**config.mk**
```make
export PLATFORM = ihp-sg13g2
export DESIGN_NAME = rs_issue_arb
export DESIGN_NICKNAME = d
export VERILOG_FILES = /design/src/rtl/rs_issue_arb.sv
export SDC_FILE = /design/constraint.sdc
export NUM_CORES = 1
export LEC_CHECK = 0
export ABC_AREA = 1
export BUFFER_PORTS_ARGS = -buffer_cell sg13g2_buf_2
export CAP_MARGIN = 20
export CORE_MARGIN = 22
export CORE_UTILIZATION = 54
export DETAILED_ROUTE_END_ITERATION = 16
export PLACE_DENSITY = 0.83
export SLEW_MARGIN = 5
export SYNTH_ARGS = -nofsm -noshare
export SYNTH_HDL_FRONTEND = slang
export SYNTH_SLANG_ARGS = --single-unit
```
**constraint.sdc**
```tcl
create_clock -name clock -period 18.53 [get_ports clock]
set_clock_uncertainty 0.05 [all_clocks]
set_input_delay 3.706 -clock clock [delete_from_list [all_inputs] [get_ports clock]]
set_output_delay 3.706 -clock clock [all_outputs]
set_load 0.02 [all_outputs]
```
**src/rtl/rs_issue_arb.sv**
```systemverilog
// rs_issue_arb: dual-slot issue arbiter for a reservation station with round-robin
// priority and multiplier occupancy tracking; define MULT_PIPELINED_EN for a pipelined multiplier.
module rs_issue_arb #(
  parameter int RS_SIZE  = 16,
  parameter int MULT_LAT = 4
) (
  input  logic                         clock,
  input  logic                         reset,
  input  logic                         enable,
  input  logic                         squash_signal_in,
  input  logic [RS_SIZE-1:0]           ready,
  input  logic [2*RS_SIZE-1:0]         fu_type,
  output logic [RS_SIZE-1:0]           free,
  output logic [1:0]                   issue_valid,
  output logic [2*$clog2(RS_SIZE)-1:0] issue_idx,
  output logic                         mult_busy
);

  localparam int IDX_W = $clog2(RS_SIZE);
  localparam logic [1:0] FU_ALU  = 2'b00;
  localparam logic [1:0] FU_MULT = 2'b01;
  localparam logic [1:0] FU_MEM  = 2'b10;
  localparam logic [1:0] FU_BR   = 2'b11;
  localparam logic [IDX_W-1:0] IDX_ZERO = {IDX_W{1'b0}};
  localparam logic [IDX_W-1:0] LAST_IDX = IDX_W'(RS_SIZE - 1);

  logic [IDX_W-1:0] rr_ptr_r;
  logic [IDX_W-1:0] rr_ptr_nxt_s;
  logic [IDX_W-1:0] slot0_idx_s;
  logic [IDX_W-1:0] slot1_idx_s;
  logic [IDX_W-1:0] cand_s;
  logic [1:0]       slot_vld_s;
  logic [1:0]       ftype_s;
  logic             took_mult_s;
  logic             took_mem_s;
  logic             took_br_s;
  logic             elig_s;
  logic             grant_mult_s;
  logic             mult_busy_s;
  int               pos_s;

  function automatic logic [IDX_W-1:0] wrap_inc(input logic [IDX_W-1:0] idx);
    if (idx == LAST_IDX) begin
      wrap_inc = IDX_ZERO;
    end else begin
      wrap_inc = idx + IDX_W'(1);
    end
  endfunction

  // Walk entries from rr_ptr in wrap order, filling slot 0 then slot 1 with eligible entries
  always_comb begin
    slot_vld_s  = 2'b00;
    slot0_idx_s = IDX_ZERO;
    slot1_idx_s = IDX_ZERO;
    took_mult_s = 1'b0;
    took_mem_s  = 1'b0;
    took_br_s   = 1'b0;
    pos_s       = 0;
    cand_s      = IDX_ZERO;
    ftype_s     = FU_ALU;
    elig_s      = 1'b0;
    if (reset && enable && !squash_signal_in) begin
      for (int k = 0; k < RS_SIZE; k++) begin
        pos_s = int'(rr_ptr_r) + k;
        if (pos_s >= RS_SIZE) begin
          pos_s = pos_s - RS_SIZE;
        end else begin
          pos_s = pos_s;
        end
        cand_s  = IDX_W'(pos_s);
        ftype_s = fu_type[{cand_s, 1'b0} +: 2];
        case (ftype_s)
          FU_ALU:  elig_s = 1'b1;
          FU_MULT: elig_s = !mult_busy_s && !took_mult_s;
          FU_MEM:  elig_s = !took_mem_s;
          FU_BR:   elig_s = !took_br_s;
          default: elig_s = 1'b0;
        endcase
        if (ready[cand_s] && elig_s && !slot_vld_s[1]) begin
          if (slot_vld_s[0]) begin
            slot_vld_s[1] = 1'b1;
            slot1_idx_s   = cand_s;
          end else begin
            slot_vld_s[0] = 1'b1;
            slot0_idx_s   = cand_s;
          end
          took_mult_s = took_mult_s | (ftype_s == FU_MULT);
          took_mem_s  = took_mem_s  | (ftype_s == FU_MEM);
          took_br_s   = took_br_s   | (ftype_s == FU_BR);
        end else begin
          slot_vld_s = slot_vld_s;
        end
      end
    end else begin
      slot_vld_s = 2'b00;
    end
  end

  assign grant_mult_s = took_mult_s;
  assign issue_valid  = slot_vld_s;
  assign issue_idx    = {slot1_idx_s, slot0_idx_s};
  assign free         = (slot_vld_s[0] ? (RS_SIZE'(1) << slot0_idx_s) : {RS_SIZE{1'b0}})
                      | (slot_vld_s[1] ? (RS_SIZE'(1) << slot1_idx_s) : {RS_SIZE{1'b0}});
  assign mult_busy    = mult_busy_s;

  // Pointer moves past the last entry granted in search order; squash rewinds it
  always_comb begin
    if (squash_signal_in) begin
      rr_ptr_nxt_s = IDX_ZERO;
    end else if (slot_vld_s[1]) begin
      rr_ptr_nxt_s = wrap_inc(slot1_idx_s);
    end else if (slot_vld_s[0]) begin
      rr_ptr_nxt_s = wrap_inc(slot0_idx_s);
    end else begin
      rr_ptr_nxt_s = rr_ptr_r;
    end
  end

  // Round-robin pointer register
  always_ff @(posedge clock) begin
    if (!reset) begin
      rr_ptr_r <= IDX_ZERO;
    end else begin
      rr_ptr_r <= rr_ptr_nxt_s;
    end
  end

`ifdef MULT_PIPELINED_EN
  logic unused_grant_mult_s;
  assign unused_grant_mult_s = grant_mult_s;
  assign mult_busy_s         = 1'b0;
`else
  logic [3:0] mult_cnt_r;
  logic [3:0] mult_cnt_nxt_s;

  // Occupancy counter counts down independently of enable; squash abandons it
  always_comb begin
    if (squash_signal_in) begin
      mult_cnt_nxt_s = 4'd0;
    end else if (grant_mult_s) begin
      mult_cnt_nxt_s = 4'(MULT_LAT - 1);
    end else if (mult_cnt_r != 4'd0) begin
      mult_cnt_nxt_s = mult_cnt_r - 4'd1;
    end else begin
      mult_cnt_nxt_s = mult_cnt_r;
    end
  end

  // Multiplier occupancy register
  always_ff @(posedge clock) begin
    if (!reset) begin
      mult_cnt_r <= 4'd0;
    end else begin
      mult_cnt_r <= mult_cnt_nxt_s;
    end
  end

  // Gated by reset so busy reads 0 before the first reset edge has landed
  assign mult_busy_s = reset && (mult_cnt_r != 4'd0);
`endif

endmodule

```
==> results of run 1 <==
sequential cells by signal (all words and copies together), names as in the netlist:
register / count
rr_ptr_r: 4
mult_cnt_r: 4
metrics by stage:
stage | area [um2] | setup WS (ps) | hold WS, ps
after floorplan | 10600 | 4740 | 208
after global placement | 10900 | 4100 | 220
after detailed placement | 10900 | 3810 | 221
after CTS | 11000 | 3790 | 229
after global routing | 11000 | 2820 | 238
final | 11000 | 3630 | 224
logic make-up (layout without fill, tap and decap cells):
group                  count (synthesis)  in the layout  synth area share
multiplexers                          17             17            0.0293
flip-flops                             8              8            0.0372
other                                  1              8          0.000689
XOR/XNOR                               6              6           0.00827
AO/OA/AOI/OAI                        194            194             0.179
buffers and inverters                180            261             0.144
AND/OR/NAND/NOR                      748            748             0.602
area by class of cell:
| class | instances | share of cell area |
|---|---|---|
| clock buffer | 3 | 0.00645 |
| timing repair buffer | 135 | 0.102 |
| inverter | 123 | 0.0655 |
| tie | 8 | 0.00529 |
| sequential | 8 | 0.0357 |
| multi-input combinational | 965 | 0.785 |
path summary, 6_finish.rpt:
| path | startpoint | endpoint | slack (ps) | cells past startpoint |
|---|---|---|---|---|
| worst max-delay path | ready[8] | free[13] | 3630 | 75 |
| worst min-delay path | mult_cnt_r[3]$_SDFFE_PP0P_ | mult_cnt_r[3]$_SDFFE_PP0P_ | 220 | 2 |
| worst max register to register | rr_ptr_r[0]$_SDFFE_PP0P_ | rr_ptr_r[3]$_SDFFE_PP0P_ | 10020 | 78 |
| worst min register to register | mult_cnt_r[3]$_SDFFE_PP0P_ | mult_cnt_r[3]$_SDFFE_PP0P_ | 220 | 2 |
layer usage:
layer / GRT usage / vias up / part of all wire
Metal2: 0.255 / 3394 / 0.44
Metal3: 0.169 / 455 / 0.45
Metal4: 0.00950 / 19 / 0.11
Metal5: 0 / - / 0.0031
Metal1: - / 3893 / -
Yosys cell counts:
| cell | instances | area, um2 |
|---|---|---|
| nand4_1 | 10 | 109 |
| buf_16 | 1 | 45.4 |
| xnor2_1 | 6 | 87.1 |
| inv_2 | 11 | 79.8 |
| dfrbpq_1 | 8 | 392 |
| or4_1 | 1 | 14.5 |
| inv_1 | 108 | 588 |
| nand2b_1 | 46 | 417 |
| nand3b_1 | 1 | 12.7 |
| o21ai_1 | 101 | 916 |
| nor3_2 | 3 | 49.0 |
| nor3_1 | 19 | 172 |
| inv_8 | 1 | 18.1 |
| buf_4 | 10 | 145 |
| nand2_2 | 40 | 435 |
| nor2b_1 | 35 | 318 |
| nand3_1 | 142 | 1290 |
| a21oi_2 | 6 | 87.1 |
| and2_2 | 4 | 43.5 |
| nor4_1 | 8 | 87.1 |
| a21o_1 | 23 | 292 |
| buf_8 | 15 | 354 |
| buf_2 | 15 | 136 |
| nor2_1 | 125 | 907 |
| a221oi_1 | 1 | 14.5 |
| buf_1 | 16 | 116 |
| and3_1 | 7 | 88.9 |
| nor2_2 | 11 | 120 |
| tiehi | 1 | 7.26 |
| nand2_1 | 251 | 1820 |
| a22oi_1 | 1 | 10.8 |
| a21oi_1 | 62 | 562 |
| or2_1 | 7 | 63.5 |
| nor2b_2 | 12 | 152 |
| inv_4 | 3 | 32.7 |
| and2_1 | 26 | 236 |
| mux2_1 | 17 | 308 |
worst reg2reg max path: cells and delay by family, from the launching register on:
kind | cells | stage delay (ps)
DFF | 1 | 320
buffers and inverters | 7 | 910
AOI/OAI and AO/OA | 5 | 590
and+or+nand+nor | 66 | 6530
==> impl_metrics.json, run 1 <==
{
  "status": "complete, no violations",
  "crit_family": "simple AND/OR/NAND/NOR gates",
  "antenna_cells": 0,
  "max_freq_ghz": 0.0671,
  "overflow": 0,
  "dr.pass1.iters": 7,
  "ant_nets": 0,
  "finalCriticalPeriod_ps": 14900,
  "critPathMaxStageDelay_ps": 260,
  "cts_num_sinks": 8,
  "finalCritPeriodShare": 0.804,
  "crit_path_max_fanout": 6,
  "cts_resized": 0,
  "drc": 0,
  "final_max_slew_viol_count": 0,
  "place_inst": 1239,
  "rsz0062_at_grt": "no",
  "hp-class": "flop to flop",
  "ctsRootBufferMaster": "buf_8",
  "vias": 7761,
  "ys_types": 37,
  "dp_hpwl_um": 23500,
  "cts-buffers-inserted": 3,
  "dieArea_mm2": 0.0337,
  "wirelength_um": 27000,
  "tap-cell-count": 0,
  "area_growth_syn_to_layout_pct": 4.24,
  "gp_congestion": 0.610,
  "die_w_um": 184,
  "critPathKind": "input port to output pin",
  "drv_fanout": 0,
  "syn_inst": 1154,
  "endpoint_kind": "output pin",
  "multiInputGateArea_mm2": 0.00861,
  "coreArea_mm2": 0.0189,
  "tritoncts": "done",
  "insertion_delay_ps": 120,
  "grt_pass1_vias": 7101,
  "drt-metal2-wl_um": 11900,
  "worst_slew_pin_slew_ps": 474,
  "final-hold-violation-count": 0,
  "hold_buffers": 0,
  "cp.arrival_ps": 11140,
  "syn-cell-area_mm2": 0.0105,
  "clkTransAtPathRegs_ps": 20,
  "grt_pass1_wl_um": 42900,
  "final_cell_mix": "nand2_1 (251), nand3_1 (142), nor2_1 (125), inv_1 (108), o21ai_1 (101)",
  "ys_seq_elements": 8,
  "setup_viol": 0,
  "cts_setup_buffers": 0,
  "yosys_warnings": 1,
  "num_rows": 36,
  "postSynthAreaPerCell_um2": 9.12,
  "clk_path_buf_depth": 2,
  "worst_setup_path_start_kind": "input port",
  "ys_seq_area_frac": 0.0372,
  "viasPerCell": 6.25,
  "pin_count": 79,
  "slowest_stage": "nand3_1",
  "drtIter0Drc": 665,
  "wl_metal4_um": 2940,
  "portBuffers": 78,
  "final_common_cell": "nand2_1",
  "stdcell_count": 1242,
  "drive_above_1_share": 0.138,
  "grt.total_usage": 0.106,
  "cp_common_cell": "nand3_1",
  "routedWlPerCell_um": 21.8,
  "crit_required_ps": 14770,
  "crit_buf_inv": 6,
  "wl_metal3_um": 12100,
  "start_util": 0.556,
  "htreeDepth": 1,
  "fill_cells": 1159,
  "regArea_um2": 392,
  "nets": 1296,
  "maxCapViolations": 0,
  "grt_max_degree": 9,
  "antenna_found_initial": 0,
  "setup_tns_ps": 0,
  "die_h_um": 184,
  "slew_headroom": 0.811,
  "fin_util": 0.579
}
Power of run 1 is not shown: default switching activity piles up to over one toggle a cycle in this logic, so the estimate is an artifact.
==> run 2: changes to the inputs <==
clock period = 14.2 ns   (was 18.53 ns; I/O delays follow)
==> impl_metrics.json, run 2 (same netlist as run 1, synthesis figures left out) <==
{
  "status": "complete, no violations",
  "cts_setup_buffers": 0,
  "ant_nets": 0,
  "pin_count": 79,
  "crit_path_max_fanout": 6,
  "critPathKind": "input port to output pin",
  "viasPerCell": 6.19,
  "final_cell_mix": "nand2_1 (251), nand3_1 (142), nor2_1 (125), inv_1 (108), o21ai_1 (101)",
  "final_max_slew_viol_count": 0,
  "endpoint_kind": "output pin",
  "gp_congestion": 0.608,
  "maxCapViolations": 0,
  "final_common_cell": "nand2_1",
  "vias": 7693,
  "drc": 0,
  "htreeDepth": 1,
  "dieArea_mm2": 0.0337,
  "clk_path_buf_depth": 2,
  "clkTransAtPathRegs_ps": 20,
  "crit_required_ps": 11310,
  "cp_common_cell": "nand3_1",
  "worst_slew_pin_slew_ps": 477,
  "grt.total_usage": 0.106,
  "nets": 1296,
  "critPathMaxStageDelay_ps": 260,
  "drtIter0Drc": 584,
  "drive_above_1_share": 0.138,
  "routedWlPerCell_um": 21.9,
  "portBuffers": 78,
  "die_w_um": 184,
  "dr.pass1.iters": 5,
  "antenna_found_initial": 0,
  "cts_num_sinks": 8,
  "grt_pass1_wl_um": 43000,
  "drv_fanout": 0,
  "finalCriticalPeriod_ps": 13170,
  "top_regs": "mult_cnt_r: 4 flops, rr_ptr_r: 4 flops",
  "max_freq_ghz": 0.0759,
  "grt_max_degree": 9,
  "final-hold-violation-count": 0,
  "grt_pass1_vias": 7154,
  "tritoncts": "done",
  "coreArea_mm2": 0.0189,
  "setup_viol": 0,
  "start_util": 0.556,
  "dp_hpwl_um": 23700,
  "tap-cell-count": 0,
  "wirelength_um": 27200,
  "antenna_cells": 0,
  "rsz0062_at_grt": "no",
  "cp.arrival_ps": 10280,
  "worst_setup_path_start_kind": "input port",
  "insertion_delay_ps": 120,
  "area_growth_syn_to_layout_pct": 4.24,
  "slowest_stage": "nand3_1",
  "ctsRootBufferMaster": "buf_8",
  "finalCritPeriodShare": 0.927,
  "overflow": 0,
  "setup_tns_ps": 0,
  "cts-buffers-inserted": 3,
  "cts_resized": 0,
  "hold_buffers": 0,
  "slew_headroom": 0.810,
  "die_h_um": 184,
  "num_rows": 36,
  "hp-class": "flop to flop"
}
## run 2: final cells by class
type	count	area [um2]
Fill cell	1200	7970
Timing Repair Buffer	135	1120
Clock buffer	3	70.8
Multi-Input combinational cell	965	8610
Sequential cell	8	392
Inverter	123	719
Tie cell	8	58.1
## run 2: path summary, 6_finish.rpt
check	startpoint	to	slack (ps)	depth (start not counted)
setup / recovery	ready[7]	free[13]	1030	72
hold reg to reg	mult_cnt_r[3]$_SDFFE_PP0P_	mult_cnt_r[3]$_SDFFE_PP0P_	240	2
setup reg to reg	rr_ptr_r[0]$_SDFFE_PP0P_	rr_ptr_r[3]$_SDFFE_PP0P_	5750	77
hold / removal	mult_cnt_r[3]$_SDFFE_PP0P_	mult_cnt_r[3]$_SDFFE_PP0P_	240	2
## run 2: metal layers
metal	wire, um	vias up	GRT usage
Metal5	69	-	0
Metal4	3060	18	0.00937
Metal3	12000	448	0.169
Metal2	12000	3336	0.256
Metal1	-	3891	-
## run 2: through the flow
stage | hold WS [ps] | area, um2 | setup WS, ps | util | std cells
2_1_floorplan | 208 | 10600 | 2140 | - | 1161
3_3_place_gp | 220 | 10900 | 1510 | 0.576 | 1239
3_5_place_dp | 243 | 10900 | 1270 | 0.576 | 1239
4_1_cts | 250 | 11000 | 1190 | 0.579 | 1242
5_1_grt | 261 | 11000 | 214 | 0.579 | 1242
6_report | 244 | 11000 | 1030 | 0.579 | 1242
## run 2: worst max-delay path: cells and delay by family
family | cells | cell delay (ps)
simple gates | 64 | 6610
buf+inv | 4 | 320
compound gates | 4 | 520
Power of run 2 is left out for the same reason.
==> run 3: changes to the inputs <==
clock period = 14.5 ns   (was 14.2 ns; I/O delays follow)
==> impl_metrics.json, run 3 (same netlist as run 1, synthesis figures left out) <==
{
  "viasPerCell": 6.32,
  "finalCritPeriodShare": 0.920,
  "drc": 0,
  "pin_count": 79,
  "dr.pass1.iters": 5,
  "grt_use_metal2": 0.260,
  "drv_fanout": 0,
  "routedWlPerCell_um": 22.2,
  "clkTransAtPathRegs_ps": 20,
  "wirelength_um": 27600,
  "max_freq_ghz": 0.0750,
  "htreeDepth": 1,
  "final_common_cell": "nand2_1",
  "insertion_delay_ps": 120,
  "setup_slack_ps": 1170,
  "rrSetupSlack_ps": 5960,
  "tap-cell-count": 0,
  "grt_util_metal4": 0.0139,
  "cts_resized": 0,
  "portBuffers": 78,
  "cts_num_sinks": 8,
  "tritoncts": "done",
  "maxCapViolations": 0,
  "dieArea_mm2": 0.0337,
  "worst_slew_pin_slew_ps": 465,
  "hold_end": "mult_cnt_r[3]$_SDFFE_PP0P_",
  "drive_above_1_share": 0.138,
  "final_cell_mix": "nand2_1 (251), nand3_1 (142), nor2_1 (125), inv_1 (108), o21ai_1 (101)",
  "worst_setup_path_start_kind": "input port",
  "r2r-start": "rr_ptr_r[0]$_SDFFE_PP0P_",
  "grt.total_usage": 0.109,
  "grt_pass1_wl_um": 44100,
  "critPathKind": "input port to output pin",
  "preCtsSetupSlack_ps": 1340,
  "nets": 1296,
  "grt_pass1_vias": 7299,
  "wl_metal4_um": 3170,
  "crit_path_max_fanout": 8,
  "reg2reg_to": "rr_ptr_r[3]$_SDFFE_PP0P_",
  "hp-class": "flop to flop",
  "dp_hpwl_um": 24200,
  "gp_congestion": 0.614,
  "die_w_um": 184,
  "min_path_cells": 2,
  "crit_required_ps": 11550,
  "vias": 7850,
  "grt_max_degree": 9,
  "cts_setup_buffers": 0,
  "slowest_stage": "o21ai_1",
  "coreArea_mm2": 0.0189,
  "start_util": 0.556,
  "final_max_slew_viol_count": 0,
  "cts-buffers-inserted": 3,
  "setup_viol": 0,
  "num_rows": 36,
  "hold_start": "mult_cnt_r[3]$_SDFFE_PP0P_",
  "ctsRootBufferMaster": "buf_8",
  "cp_common_cell": "nand3_1",
  "postLayoutCellArea_mm2": 0.0110,
  "hold_buffers": 0,
  "drt-metal2-wl_um": 12100,
  "grt-busiest-layer": "Metal2",
  "setup_tns_ps": 0,
  "area_growth_syn_to_layout_pct": 4.24,
  "r2r_cells": 80,
  "overflow": 0,
  "use_metal3": 0.172,
  "slew_headroom": 0.815,
  "die_h_um": 184,
  "endpoint_kind": "output pin",
  "clk_path_buf_depth": 2,
  "final-hold-violation-count": 0,
  "antenna_found_initial": 0,
  "cp.arrival_ps": 10380,
  "critPathMaxStageDelay_ps": 210,
  "status": "complete, no violations",
  "antenna_cells": 0,
  "rsz0062_at_grt": "no",
  "drtIter0Drc": 647,
  "top_regs": "mult_cnt_r: 4 flops, rr_ptr_r: 4 flops",
  "ant_nets": 0,
  "finalCriticalPeriod_ps": 13330,
  "placed_cell_area_mm2": 0.0109,
  "wl_metal3_um": 12100
}
==> run 3: cell counts in the layout (fill, tap and decap cells not counted) <==
Identical to the previous run, type by type.
==> run 3: critical path, delay by kind of cell <==
family	cells	cell delay (ps)
buf+inv	7	570
compound gates	8	1040
simple gates	62	5820
==> run 3: stage by stage <==
| step | std cells | hold slack [ps] | utilization |
|---|---|---|---|
| 6_report | 1242 | 241 | 0.579 |
| 5_1_grt | 1242 | 262 | 0.579 |
| 4_1_cts | 1242 | 250 | 0.579 |
| 3_3_place_gp | 1239 | 220 | 0.576 |
| 2_1_floorplan | 1161 | 208 | - |
| 3_5_place_dp | 1239 | 242 | 0.576 |
==> run 3: how the worst max path moves through the flow <==
| stage | start | slack, ps | end | cells after the start |
|---|---|---|---|---|
| 2_1_floorplan | ready[8] | 2320 | free[0] | 85 |
| 3_3_place_gp | ready[8] | 1680 | free[1] | 78 |
| 5_1_grt | ready[8] | 380 | free[9] | 78 |
| 6_report | ready[8] | 1170 | free[8] | 77 |
| 4_1_cts | ready[8] | 1320 | free[9] | 75 |
| 3_5_place_dp | ready[8] | 1340 | free[9] | 75 |
==> run 3: metal layers <==
layer	vias up	share of wire
Metal3	496	0.44
Metal4	26	0.11
Metal5	-	0.0093
Metal1	3904	-
Metal2	3424	0.44
==> run 3: area by class of cell <==
type                    instances  area [um2]
clock buffers                   3        70.8
fillers                      1204        7970
inverters                     123         719
multi-input cells             965        8610
flip-flops and latches          8         392
tie cells                       8        58.1
repair buffers                135        1120
Power of run 3 is left out for the same reason.
